[src/rtl/shared_res_pkg.sv]
// -----------------------------------------------------------------------------
// shared_res_pkg
//
// Purpose : Shared types and helpers for the shared-resource controller.
//           Holds the controller state encoding and the width helper used to
//           size requester ids and the internal counters.
//
// Contents:
//   ctrl_state_t : OFF / WARMUP / READY / BUSY controller states
//   id_width()   : max(1, $clog2(n)), used for id and counter widths
// -----------------------------------------------------------------------------
package shared_res_pkg;

    typedef enum logic [1:0] {
        OFF    = 2'd0,
        WARMUP = 2'd1,
        READY  = 2'd2,
        BUSY   = 2'd3
    } ctrl_state_t;

    // $clog2 returns 0 for n<=1; every field needs at least one bit.
    function automatic int id_width(input int n);
        int w;
        w = $clog2(n);
        return (w < 1) ? 1 : w;
    endfunction

endpackage : shared_res_pkg

[src/rtl/shared_res_ctrl_rr_pick.sv]
// -----------------------------------------------------------------------------
// rr_pick
//
// Purpose : Combinational round-robin picker. The search starts at the
//           requester after last_id and ascends with wrap-around; the first
//           asserted request wins. A lone requester equal to last_id is picked
//           again because the search wraps all the way back to it.
//
// Ports:
//   req     in  [N_REQ-1:0] request vector
//   last_id in  [IDW-1:0]   index of the most recently released grantee
//   valid   out             at least one request is asserted
//   pick    out [IDW-1:0]   winning requester index (0 when !valid)
// -----------------------------------------------------------------------------
module rr_pick
    import shared_res_pkg::*;
#(
    parameter int N_REQ = 4,
    parameter int IDW   = id_width(N_REQ)
) (
    input  logic [N_REQ-1:0] req,
    input  logic [IDW-1:0]   last_id,
    output logic             valid,
    output logic [IDW-1:0]   pick
);

    // Two spare bits so last_id + N_REQ never overflows before the wrap.
    localparam int SW = IDW + 2;

    // rot[k] is the request of the requester k+1 positions after last_id;
    // slot_id[k] is that requester's absolute index.
    logic [N_REQ-1:0] rot;
    logic [IDW-1:0]   slot_id [N_REQ];

    genvar gi;
    generate
        for (gi = 0; gi < N_REQ; gi++) begin : g_slot
            logic [SW-1:0] sum;

            // last_id < N_REQ and gi+1 <= N_REQ, so a single subtract wraps.
            assign sum         = {2'b00, last_id} + SW'(gi + 1);
            assign slot_id[gi] = (sum >= SW'(N_REQ)) ? IDW'(sum - SW'(N_REQ))
                                                     : IDW'(sum);
            assign rot[gi]     = req[slot_id[gi]];
        end
    endgenerate

    // Scan from the far end so the nearest asserted slot overwrites the rest.
    always_comb begin
        valid = 1'b0;
        pick  = '0;
        for (int k = N_REQ - 1; k >= 0; k--) begin
            if (rot[k]) begin
                valid = 1'b1;
                pick  = slot_id[k];
            end
        end
    end

endmodule : rr_pick

[src/rtl/shared_res_ctrl.sv]
// -----------------------------------------------------------------------------
// shared_res_ctrl
//
// Purpose : Arbitrates N_REQ requesters onto a single ON/OFF resource. Powers
//           the resource up on the first request, waits WARMUP_CYC cycles,
//           then hands out round-robin grants limited to MAX_HOLD cycles each.
//           After IDLE_CYC request-free cycles in READY the resource is
//           switched off again.
//
// Ports:
//   clk    in                 system clock, rising edge
//   rst    in                 asynchronous active-high reset
//   req    in  [N_REQ-1:0]    level requests, held until granted and finished
//   gnt    out [N_REQ-1:0]    one-hot grant (registered)
//   gnt_id out [IDW-1:0]      index of the current grantee, 0 when idle
//   res_on out                resource enable (registered)
//   busy   out                high while the controller is in BUSY
// -----------------------------------------------------------------------------
module shared_res_ctrl
    import shared_res_pkg::*;
#(
    parameter int N_REQ      = 4,
    parameter int WARMUP_CYC = 3,
    parameter int IDLE_CYC   = 8,
    parameter int MAX_HOLD   = 16,
    parameter int IDW        = id_width(N_REQ)
) (
    input  logic             clk,
    input  logic             rst,
    input  logic [N_REQ-1:0] req,
    output logic [N_REQ-1:0] gnt,
    output logic [IDW-1:0]   gnt_id,
    output logic             res_on,
    output logic             busy
);

    localparam int WW = id_width(WARMUP_CYC);
    localparam int IW = id_width(IDLE_CYC);
    localparam int HW = id_width(MAX_HOLD);

    localparam logic [WW-1:0]    WCNT_LOAD = WW'(WARMUP_CYC - 1);
    localparam logic [IW-1:0]    ICNT_LAST = IW'(IDLE_CYC - 1);
    localparam logic [HW-1:0]    HCNT_LAST = HW'(MAX_HOLD - 1);
    localparam logic [IDW-1:0]   LAST_RST  = IDW'(N_REQ - 1);
    localparam logic [N_REQ-1:0] ONE_HOT0  = N_REQ'(1);

    // Registered state and outputs
    ctrl_state_t      state_q,  state_d;
    logic [WW-1:0]    wcnt_q,   wcnt_d;
    logic [IW-1:0]    icnt_q,   icnt_d;
    logic [HW-1:0]    hcnt_q,   hcnt_d;
    logic [IDW-1:0]   last_id_q, last_id_d;
    logic [N_REQ-1:0] gnt_q,    gnt_d;
    logic [IDW-1:0]   gnt_id_q, gnt_id_d;
    logic             res_on_q, res_on_d;
    logic             busy_q,   busy_d;

    // Round-robin arbitration
    logic             pick_valid;
    logic [IDW-1:0]   pick_id;

    rr_pick #(
        .N_REQ (N_REQ),
        .IDW   (IDW)
    ) u_rr_pick (
        .req     (req),
        .last_id (last_id_q),
        .valid   (pick_valid),
        .pick    (pick_id)
    );

    // Next-state logic
    always_comb begin
        state_d   = state_q;
        wcnt_d    = wcnt_q;
        icnt_d    = icnt_q;
        hcnt_d    = hcnt_q;
        last_id_d = last_id_q;
        gnt_d     = gnt_q;
        gnt_id_d  = gnt_id_q;
        res_on_d  = res_on_q;

        unique case (state_q)
            OFF: begin
                res_on_d = 1'b0;
                if (|req) begin
                    state_d  = WARMUP;
                    res_on_d = 1'b1;
                    wcnt_d   = WCNT_LOAD;
                end
            end

            // Warm-up runs to completion regardless of what req does.
            WARMUP: begin
                if (wcnt_q != '0) begin
                    wcnt_d = wcnt_q - 1'b1;
                end else begin
                    state_d = READY;
                    icnt_d  = '0;
                end
            end

            // A pending request always beats idle expiry on the same edge.
            READY: begin
                gnt_d    = '0;
                gnt_id_d = '0;
                if (pick_valid) begin
                    state_d  = BUSY;
                    gnt_d    = ONE_HOT0 << pick_id;
                    gnt_id_d = pick_id;
                    hcnt_d   = '0;
                    icnt_d   = '0;
                end else if (icnt_q == ICNT_LAST) begin
                    state_d  = OFF;
                    res_on_d = 1'b0;
                    icnt_d   = '0;
                end else begin
                    icnt_d = icnt_q + 1'b1;
                end
            end

            // Voluntary release and hold expiry share one exit path, so
            // both firing together is still a single move to READY.
            BUSY: begin
                if (!req[gnt_id_q] || (hcnt_q == HCNT_LAST)) begin
                    state_d   = READY;
                    gnt_d     = '0;
                    gnt_id_d  = '0;
                    last_id_d = gnt_id_q;
                    hcnt_d    = '0;
                end else begin
                    hcnt_d = hcnt_q + 1'b1;
                end
            end

            default: begin
                state_d  = OFF;
                gnt_d    = '0;
                gnt_id_d = '0;
                res_on_d = 1'b0;
            end
        endcase

        busy_d = (state_d == BUSY);
    end

    // State registers
    always_ff @(posedge clk or posedge rst) begin
        if (rst) begin
            state_q   <= OFF;
            wcnt_q    <= '0;
            icnt_q    <= '0;
            hcnt_q    <= '0;
            last_id_q <= LAST_RST;
            gnt_q     <= '0;
            gnt_id_q  <= '0;
            res_on_q  <= 1'b0;
            busy_q    <= 1'b0;
        end else begin
            state_q   <= state_d;
            wcnt_q    <= wcnt_d;
            icnt_q    <= icnt_d;
            hcnt_q    <= hcnt_d;
            last_id_q <= last_id_d;
            gnt_q     <= gnt_d;
            gnt_id_q  <= gnt_id_d;
            res_on_q  <= res_on_d;
            busy_q    <= busy_d;
        end
    end

    assign gnt    = gnt_q;
    assign gnt_id = gnt_id_q;
    assign res_on = res_on_q;
    assign busy   = busy_q;

endmodule : shared_res_ctrl

[config.mk]
export PLATFORM = ihp-sg13g2
export DESIGN_NAME = shared_res_ctrl
export DESIGN_NICKNAME = d
export VERILOG_FILES = /design/src/rtl/shared_res_pkg.sv /design/src/rtl/shared_res_ctrl_rr_pick.sv /design/src/rtl/shared_res_ctrl.sv
export SDC_FILE = /design/constraint.sdc
export NUM_CORES = 1
export LEC_CHECK = 0
export BUFFER_PORTS_ARGS = -buffer_cell sg13g2_buf_2
export CORE_MARGIN = 24
export CORE_UTILIZATION = 25
export CTS_BUF_LIST = sg13g2_buf_4 sg13g2_buf_8
export CTS_CLUSTER_SIZE = 4
export DETAILED_ROUTE_END_ITERATION = 10
export PLACE_DENSITY = 0.41
export SETUP_SLACK_MARGIN = 0.5
export SLEW_MARGIN = 30
export SYNTH_ARGS = -nofsm -noshare
export SYNTH_HDL_FRONTEND = slang
export SYNTH_HIERARCHICAL = 1
export SYNTH_SLANG_ARGS = --single-unit
[constraint.sdc]
create_clock -name clk -period 1.8 [get_ports clk]
set_input_delay 0.09 -clock clk [delete_from_list [all_inputs] [get_ports clk]]
set_output_delay 0.09 -clock clk [all_outputs]
set_load 0.005 [all_outputs]
[ihp-sg13g2_excerpts/config.mk]
# Some lines of ihp-sg13g2/config.mk
# A value set with ?= is a default, which the design's own settings replace.
export DONT_USE_CELLS += \
sg13g2_lgcp_1 \
sg13g2_sighold \
sg13g2_slgcp_1 \
sg13g2_dfrbp_2
export IO_PLACER_V ?= Metal2
export IO_PLACER_H ?= Metal3
export MIN_ROUTING_LAYER    ?= Metal2
export MAX_ROUTING_LAYER    ?= Metal5
[ihp-sg13g2_excerpts/tech.lef]
# Some lines of ihp-sg13g2/lef/sg13g2_tech.lef
LAYER Metal1
  TYPE ROUTING ;
  DIRECTION HORIZONTAL ;
  PITCH 0.42 ;
  WIDTH 0.16 ;
END Metal1
LAYER Metal2
  TYPE ROUTING ;
  DIRECTION VERTICAL ;
  PITCH 0.48 ;
  WIDTH 0.20 ;
END Metal2
LAYER Metal3
  TYPE ROUTING ;
  DIRECTION HORIZONTAL ;
  PITCH 0.42 ;
  WIDTH 0.20 ;
END Metal3
LAYER Metal4
  TYPE ROUTING ;
  DIRECTION VERTICAL ;
  PITCH 0.48 ;
  WIDTH 0.20 ;
END Metal4
LAYER Metal5
  TYPE ROUTING ;
  DIRECTION HORIZONTAL ;
  PITCH 0.42 ;
  WIDTH 0.20 ;
END Metal5
# Some lines of ihp-sg13g2/lef/sg13g2_stdcell.lef
SITE CoreSite
  CLASS CORE ;
  SIZE 0.48 BY 3.78 ;
END CoreSite
[ihp-sg13g2_excerpts/setRC.tcl]
# Some lines of ihp-sg13g2/setRC.tcl
# Resistance in kohm and capacitance in pF, per um of wire. Final timing uses extracted values instead.
set_layer_rc -layer Metal2 -resistance 2.53519E-03 -capacitance 1.69121E-04
set_layer_rc -layer Metal3 -resistance 1.54329E-03 -capacitance 1.82832E-04
set_layer_rc -layer Metal4 -resistance 6.31424E-04 -capacitance 1.66454E-04
set_layer_rc -layer Metal5 -resistance 6.84051E-04 -capacitance 8.57431E-05
set_wire_rc -signal -resistance 2.07259E-03 -capacitance 1.73072E-04
set_wire_rc -clock -resistance 2.48603E-03 -capacitance 1.44812E-04
[ihp-sg13g2_excerpts/cells.lib]
/* An excerpt, not the whole library; the values are those that the flow read. It holds, for a
   selection of cell families, the type with the most instances after synthesis of run 1. It also
   covers part of the worst setup path after synthesis of run 1. Some of that path's arcs have their
   delay table, in full. Of an arc's conditions, only those that set its delay on the path are kept.
   The other tables are samples, cut to their first index points. Everything else is left out. */
/* ihp-sg13g2/lib/sg13g2_stdcell_typ_1p20V_25C.lib */
library (sg13g2_stdcell_typ_1p20V_25C) {
  delay_model : table_lookup;
  capacitive_load_unit (1,pf);
  leakage_power_unit : "1pW";
  time_unit : "1ns";
  voltage_unit : "1V";
  nom_temperature : 25;
  nom_voltage : 1.2;
  operating_conditions (sg13g2_stdcell_typ_1p20V_25C) {
    process : 1;
    temperature : 25;
    voltage : 1.2;
  }
  lu_table_template (TIMING_DELAY_7x7ds1) {
    variable_1 : input_net_transition;
    variable_2 : total_output_net_capacitance;
  }
  power_lut_template (passive_POWER_7x1ds1) {
    variable_1 : input_transition_time;
  }
  cell (sg13g2_a21oi_1) {
    area : 9.072;
    cell_leakage_power : 114.477;
    pin (Y) {
      direction : "output";
      function : "!((A1*A2)+B1)";
    }
    pin (A1) {
      direction : "input";
      capacitance : 0.00301392;
    }
    pin (A2) {
      direction : "input";
      capacitance : 0.00304949;
    }
    pin (B1) {
      direction : "input";
      capacitance : 0.00287829;
    }
  }
  cell (sg13g2_dfrbpq_1) {
    area : 48.9888;
    cell_leakage_power : 510.516;
    pin (Q) {
      direction : "output";
      function : "IQ";
    }
    pin (CLK) {
      direction : "input";
      capacitance : 0.00276968;
      internal_power () {
        rise_power (passive_POWER_7x1ds1) {
          index_1 ("0.0186, 0.0966, 0.174");
          values ( \
            "0.0110468, 0.0106605, 0.0106869" \
          );
        }
      }
    }
    pin (D) {
      direction : "input";
      capacitance : 0.00141962;
    }
    pin (RESET_B) {
      direction : "input";
      capacitance : 0.00508666;
    }
    ff (IQ,IQN) {
      clear : "RESET_B'";
      clocked_on : "CLK";
      next_state : "D";
    }
  }
  cell (sg13g2_inv_1) {
    area : 5.4432;
    cell_leakage_power : 63.0032;
    pin (Y) {
      direction : "output";
      function : "!(A)";
      timing () {
        related_pin : "A";
        timing_sense : negative_unate;
        timing_type : combinational;
        cell_rise (TIMING_DELAY_7x7ds1) {
          index_1 ("0.0186, 0.0966, 0.174, 0.3294, 0.6408, 1.263, 2.5074");
          index_2 ("0.001, 0.0234, 0.039, 0.0648, 0.108, 0.18, 0.3");
          values ( \
            "0.0205647, 0.0848969, 0.128137, 0.199515, 0.318905, 0.518173, 0.849492", \
            "0.0398334, 0.127379, 0.172342, 0.243951, 0.363448, 0.563548, 0.894211", \
            "0.0494593, 0.16103, 0.211237, 0.285953, 0.405855, 0.604919, 0.93662", \
            "0.06145, 0.213087, 0.276414, 0.363301, 0.491278, 0.693125, 1.02497", \
            "0.0755205, 0.288689, 0.374069, 0.487653, 0.64212, 0.86334, 1.20383", \
            "0.0904964, 0.386189, 0.508826, 0.663145, 0.869187, 1.1435, 1.52963", \
            "0.103076, 0.507299, 0.680755, 0.904929, 1.19043, 1.56201, 2.05537" \
          );
        }
      }
    }
    pin (A) {
      direction : "input";
      capacitance : 0.00286745;
    }
  }
  cell (sg13g2_nand2_1) {
    area : 7.2576;
    cell_leakage_power : 81.2456;
    pin (Y) {
      direction : "output";
      function : "!(A*B)";
    }
    pin (A) {
      direction : "input";
      capacitance : 0.00288593;
    }
    pin (B) {
      direction : "input";
      capacitance : 0.00297812;
    }
  }
  cell (sg13g2_o21ai_1) {
    area : 9.072;
    cell_leakage_power : 126.64;
    pin (Y) {
      direction : "output";
      function : "!((A1+A2)*B1)";
      timing () {
        related_pin : "B1";
        timing_sense : negative_unate;
        timing_type : combinational;
        when : "(!A1 * A2)";
        cell_fall (TIMING_DELAY_7x7ds1) {
          index_1 ("0.0186, 0.0966, 0.174, 0.3294, 0.6408, 1.263, 2.5074");
          index_2 ("0.001, 0.0234, 0.039, 0.0648, 0.108, 0.18, 0.3");
          values ( \
            "0.0305325, 0.125421, 0.189685, 0.295857, 0.473533, 0.769475, 1.2627", \
            "0.0513187, 0.164905, 0.230136, 0.336448, 0.514298, 0.81075, 1.30396", \
            "0.0623565, 0.198658, 0.268314, 0.376429, 0.554242, 0.850408, 1.34397", \
            "0.0764785, 0.250706, 0.332275, 0.450627, 0.633447, 0.929889, 1.42266", \
            "0.0946925, 0.325776, 0.429484, 0.57201, 0.778373, 1.08925, 1.58432", \
            "0.116567, 0.429012, 0.565673, 0.750947, 1.00547, 1.36629, 1.89842", \
            "0.139551, 0.558188, 0.747135, 0.995308, 1.33004, 1.78661, 2.42144" \
          );
        }
      }
    }
    pin (A1) {
      direction : "input";
      capacitance : 0.00337155;
    }
    pin (A2) {
      direction : "input";
      capacitance : 0.0033406;
    }
    pin (B1) {
      direction : "input";
      capacitance : 0.00320963;
    }
  }
}
# Cells and area after synthesis of run 1, for the excerpt's cell types
# cell n area_um2
set synth_cells_by_type {}
lappend synth_cells_by_type {dfrbpq_1 21 1028.8}
lappend synth_cells_by_type {o21ai_1 16 145.2}
lappend synth_cells_by_type {nand2_1 11 79.8}
lappend synth_cells_by_type {inv_1 11 59.9}
lappend synth_cells_by_type {a21oi_1 9 81.6}
lappend synth_cells_by_type {{other types (24)} 62 698.5}
lappend synth_cells_by_type {{all cells} 130 2093.7}

# Slew, load and delay along the worst setup path after synthesis of run 1
# OpenSTA, ideal clock, no wires.
dict set report synth_launch {
  kind {reg2reg}
  launch_clk_at_ns 0.0000
}
# cell arc edge_in_out input_slew_ns load_cap_pF arc_delay_ns t_out_ns
set synth_path_arcs {}
lappend synth_path_arcs {dfrbpq_1 {CLK -> Q} {rise -> fall} 0.0000 0.0028 0.1498 0.1498}
lappend synth_path_arcs {inv_1 {A -> Y} {fall -> rise} 0.0197 0.0194 0.0741 0.2239}
lappend synth_path_arcs {mux2_1 {S -> X} {rise -> fall} 0.0855 0.0029 0.1728 0.3967}
lappend synth_path_arcs {a22oi_1 {B1 -> Y} {fall -> rise} 0.0345 0.0033 0.0769 0.4736}
lappend synth_path_arcs {o21ai_1 {B1 -> Y} {rise -> fall} 0.0701 0.0086 0.0805 0.5542}
lappend synth_path_arcs {and3_1 {B -> X} {fall -> fall} 0.0689 0.0078 0.1070 0.6612}
lappend synth_path_arcs {nor2b_1 {B_N -> Y} {fall -> fall} 0.0371 0.0026 0.0707 0.7318}
lappend synth_path_arcs {a21o_1 {B1 -> X} {fall -> fall} 0.0359 0.0014 0.0986 0.8304}
dict set report synth_path_end {
  arrival_time_ns 0.8304
  required_ns 1.6810
  path_slack_ns 0.8506
}

==> qor.txt, run 1 <==
clock power share: 15.7%
synth cell count leaders: dfrbpq_1, o21ai_1, inv_1, nand2_1, nand3_1
Synth cell types: 29
Net Sw Frac: 26.41%
top-count cell post-synth: dfrbpq_1
hold_buf cts: 0
drt total wl: 3946 um
Final Cycle Share: 61.96%
vias in the first global route: 1004
Cell Int Power: 1056 uW
H-tree Lvls: 2
fin cells: 154
Synth Flop Type: dfrbpq_1
Worst setup SP type: flop
Seq/Total Area, Yosys: 49.14%
post-CTS sizing: 0
n_taps: 0
clk sink count: 21
GRT Total Usage: 2.878%
Slew headroom: 90.15%
antenna-violating nets left: 0
Reg power frac: 59.2%
top cells by area, synth: dfrbpq_1, o21ai_1, nand3_1, a21oi_1, nand2_1
largest area contributor in the netlist: dfrbpq_1
setup TNS: 0 ns
die width: 139.5 um
routed vias: 981
Synth Instances: 130
# diodes: 0
Crit. End Element: flop
clk buf depth: 2
number of max-fanout violations in the final report: 0
dpl cells: 146
Slowest-stage cell, CP: mux2_1
CP Depth: 7
Worst Reg-to-Reg Cells: 7
max_cap viols: 0
worst path cell trace: inv_1 > mux2_1 > a22oi_1 > o21ai_1 > and3_1 > nor2b_1 > a21o_1
port bufs: 13
die area: 19460 um2
largest net degree at the start of global routing: 9
Worst Tran Pin Value: 0.2470 ns
DR DRC count: 0
initial antenna violation count: 0
Slew Limit Fails: 0
DR vias/cell: 6.370
Gate power share: 25.1%
XOR/XNOR Fraction of Synth Area: 1.387%
routed length per instance: 25.62 um
setup bufs post-CTS: 0
core region area: 7929 um2
grt total ovfl: 0
CP Buf/Inv Count: 1
Psw: 379.2 uW
Starting Density: 26.41%
Synth Register Bits: 21
row cnt: 23
maximum clock frequency: 896.7 MHz
Largest delay share family, worst path: compound AO/OA/AOI/OAI gates
top-area cell type share of the netlist area: 49.14%
Avg Cell Area, Syn: 16.11 um2
final hold vios: 0
CTS root buffer: buf_4
pwr dens: 623.1 nW/um2
RSZ-0062 raised after global routing: false
ratio of cells with drive above 1 in the final layout: 12.99%
cts bufs inserted: 5
critical-path maximum fanout: 6
Final min period: 1.115 ns
hpwl dp: 3004 um
Area Overhead vs Synth: 10.05%
Tot Pwr: 1436 uW
slowest stage delay, CP: 0.19 ns
worst vdd ir: 0.003058 V
gp weighted congestion: 0.4586
Net Count, Synth: 136
DRT Pass-1 Iters: 4
Ys Warns: 4
Setup-failing EPs final: 0
CTS clk-pin slew, worst paths: 0.05 ns
I/O pin count: 14
Leakage: 0.3559 uW
fin util: 29.06%
first-pass GRT wire length: 6206 um
HP Class: in -> async
simple-gate share of the synthesized area: 24.87%
outcome: complete, no violations
Compound-Gate Fraction of Synth Area: 15.59%
worst-skew pair later-pin latency: 0.19 ns
DR iter-0 viols: 87
largest family of logic cells by synthesized area: simple AND/OR/NAND/NOR gates
nets: 159
Max Clock Skew: 0.003917 ns
chip height: 139.5 um
WP data required: 1.88 ns
Worst Path Arrival: 1.20 ns
CTS tree: built
synthesized cell area: 2094 um2
kind of critical path: reg -> reg
multiplexer share of the synthesized area: 4.593%
## cell type report
class	count	area [um2]
Clock inverter	3	16.33
Timing Repair Buffer	18	154.2
Inverter	11	59.88
Multi-Input combinational cell	96	972.5
Fill cell	560	5625
Clock buffer	5	72.58
Sequential cell	21	1029
## per-stage QoR
step | area (um2) | hold slack [ns] | setup slack (ns)
floorplan | 2094 | 0.2451 | 0.8506
finish | 2304 | 0.2665 | 0.6848
CTS | 2304 | 0.2760 | 0.6962
detailed placement | 2215 | 0.2949 | 0.7202
global placement | 2215 | 0.2909 | 0.7029
global route | 2304 | 0.2899 | 0.5969
## cell families (layout without fill, tap and decap cells)
| logic type | Yosys count | in the layout |
|---|---|---|
| AOI/OAI and AO/OA | 33 | 33 |
| xor gates and xnor gates | 2 | 2 |
| and+or+nand+nor | 57 | 57 |
| DFF | 21 | 21 |
| buffers and inverters | 13 | 37 |
| muxes | 4 | 4 |
## power groups by stage
stage / Combinational [uW] / Clock (uW) / Sequential, uW
finish: 361 / 225 / 850
global placement: 364 / 0 / 858
floorplan: 265 / 0 / 844
detailed placement: 364 / 0 / 859
CTS: 368 / 231 / 851
global route: 411 / 251 / 863
## routing by layer
metal / part of all wire [%] / GRT usage, % / wire (um)
Metal5: 0 / 0 / 0
Metal4: 0.94 / 0 / 37
Metal3: 45 / 5.132 / 1786
Metal2: 54 / 6.510 / 2123
## cell usage in the layout, fill, tap and decap left out, drive strengths merged, types with 2 or more instances in the layout
cell	synthesis	layout
nand4	4	4
a22oi	2	2
buf	2	23
or2	2	2
a21oi	9	9
dfrbpq	21	21
nand3	10	10
mux2	3	3
and3	2	2
nand2b	3	3
inv	11	14
nor4	2	2
nor2b	5	5
nor2	9	9
nor3	3	3
a21o	5	5
or3	2	2
o21ai	16	16
nand2	11	11
## path summary, 6_finish.rpt
kind,to,slack [ns],start
hold reg to reg,wcnt_q[1],0.30,wcnt_q[1]
setup / recovery,gnt[1],0.68,last_id_q[1]
setup reg to reg,gnt[1],0.68,last_id_q[1]
min in group clk,last_id_q[1],0.30,req[2]
hold / removal,busy,0.27,rst
max in group asynchronous,gnt[2],1.22,rst
## sequential cells by signal, indices dropped and copies added (netlist names)
register   cells
hcnt_q         4
busy           1
state_q        2
last_id_q      2
gnt            4
icnt_q         3
res_on         1
gnt_id         2
wcnt_q         2
Power figures use the tool's default switching activity.
==> run 2: changes to the inputs <==
Clock period 1.8 ns to 1.09 ns, I/O delays scaled along.
==> run 2 against run 1 <==
Clock power up 64%. Wire length is 13% higher. Final cell count up 30%. Sequential share of layout area fell by 9.8 points. Via count is 17% higher. Critical endpoint is now last_id_q[1]. Largest cell class is now multi-input combinational cells. Highest routed layer unchanged.
==> qor.txt, run 2 (synthesis gave the netlist of run 1 again) <==
outcome: complete, no violations
row cnt: 23
core region area: 7929 um2
clk buf depth: 2
DR DRC count: 0
worst vdd ir: 0.01085 V
critical-path maximum fanout: 3
routed vias: 1152
n_taps: 0
most frequent cells in the layout: buf_1, buf_2, o21ai_1
worst path cell trace: buf_8 > mux2_2 > buf_1 > nor3_2 > nor2_1 > a221oi_1
Metal2 wire length: 2642 um
die width: 139.5 um
port bufs: 13
pwr dens: 911.6 nW/um2
H-tree Lvls: 2
drt total wl: 4453 um
fin cells: 200
gp weighted congestion: 0.4698
clk sink count: 21
Reg area: 1043 um2
Worst setup SP type: flop
Slew headroom: 90.97%
largest net degree at the start of global routing: 9
CTS clk-pin slew, worst paths: 0.05 ns
RSZ-0062 raised after global routing: true
DR iter-0 viols: 90
layout filler cell count: 520
# diodes: 0
chip height: 139.5 um
vias in the first global route: 1097
Metal3 WL post-DR: 1742 um
most common cell after layout, fill and taps aside: buf_1
CP Buf/Inv Count: 2
worst setup margin: 0.1290 ns
die area: 19460 um2
Final min period: 0.9610 ns
ratio of cells with drive above 1 in the final layout: 35.50%
Final Cycle Share: 88.16%
hpwl dp: 3022 um
kind of critical path: reg -> reg
slowest stage delay, CP: 0.22 ns
Area Overhead vs Synth: 42.98%
hold_buf cts: 0
number of max-fanout violations in the final report: 0
initial antenna violation count: 0
I/O pin count: 14
area of the multi-input gates: 1078 um2
CTS root buffer: buf_4
antenna-violating nets left: 0
Starting Density: 26.41%
DRT Pass-1 Iters: 4
CTS tree: built
WP data required: 1.16 ns
Tot Pwr: 2729 uW
nets: 205
setup TNS: 0 ns
Setup-failing EPs final: 0
maximum clock frequency: 1041 MHz
Largest delay share family, worst path: flip-flops
Leakage: 0.3262 uW
routed wl Metal4: 68 um
Max Clock Skew: 0.006800 ns
final hold slack: 0.1173 ns
Slowest-stage cell, CP: dfrbpq_2
dpl cells: 153
grt total ovfl: 0
top layer in use: Metal4
R2R setup slack: 0.13 ns
DP Worst Slack: 0.05353 ns
Slew Limit Fails: 0
DR vias/cell: 5.760
max_cap viols: 0
Crit. End Element: flop
worst-skew pair later-pin latency: 0.20 ns
cts bufs inserted: 5
Worst Tran Pin Value: 0.2265 ns
Worst Path Arrival: 1.03 ns
routed length per instance: 22.27 um
first-pass GRT wire length: 6696 um
GRT Total Usage: 3.110%
final hold vios: 0
HP Class: in -> async
-- run 2: through the flow --
stage	utilization [%]	cell area [um2]
global placement	29.40	2332
CTS	34.07	2702
detailed placement	29.40	2332
finish	37.76	2994
floorplan	-	2174
global route	37.76	2994
-- run 2: where the power goes --
| group | internal, uW | total (uW) | switching, uW |
|---|---|---|---|
| sequential | 1300 | 1410 | 103 |
| clock | 177 | 368 | 190 |
| combinational | 505 | 955 | 450 |
| total | 1990 | 2730 | 743 |
-- run 2: metal layers --
metal   GRT usage (%)  vias up
Metal4              0        0
Metal3          4.606       14
Metal2          8.262      515
Metal1              -      623
Metal5              0        -
-- run 2: repair_timing --
| item | in CTS | in global routing |
|---|---|---|
| pin swaps | 11 | 16 |
| endpoints found under the setup margin | 22 | 23 |
| gates resized for setup | 24 | 21 |
| setup buffers | 18 | 21 |
-- run 2: final cells by class --
cell class,instances,share of cell area (%)
multi-input combinational,96,36.00
clock buffer,5,2.424
clock inverter,3,0.5455
timing repair buffer,64,23.33
inverter,11,2.848
sequential,21,34.85
-- run 2: final timing paths --
check                                from      endpoint  depth (start not counted)
worst max-delay path            gnt_id[0]  last_id_q[1]                          6
worst min-delay path                  rst     icnt_q[0]                          2
worst max register to register  gnt_id[0]  last_id_q[1]                          6
worst min register to register     res_on        res_on                          2
max in group asynchronous             rst     hcnt_q[3]                          3
min in group clk                   req[3]        gnt[1]                          6
-- run 2: worst register-to-register path: stages, from the launching register on --
cell,delay (ns)
dfrbpq_2,0.22
buf_8,0.08
mux2_2,0.18
buf_1,0.08
nor3_2,0.12
nor2_1,0.06
a221oi_1,0.11
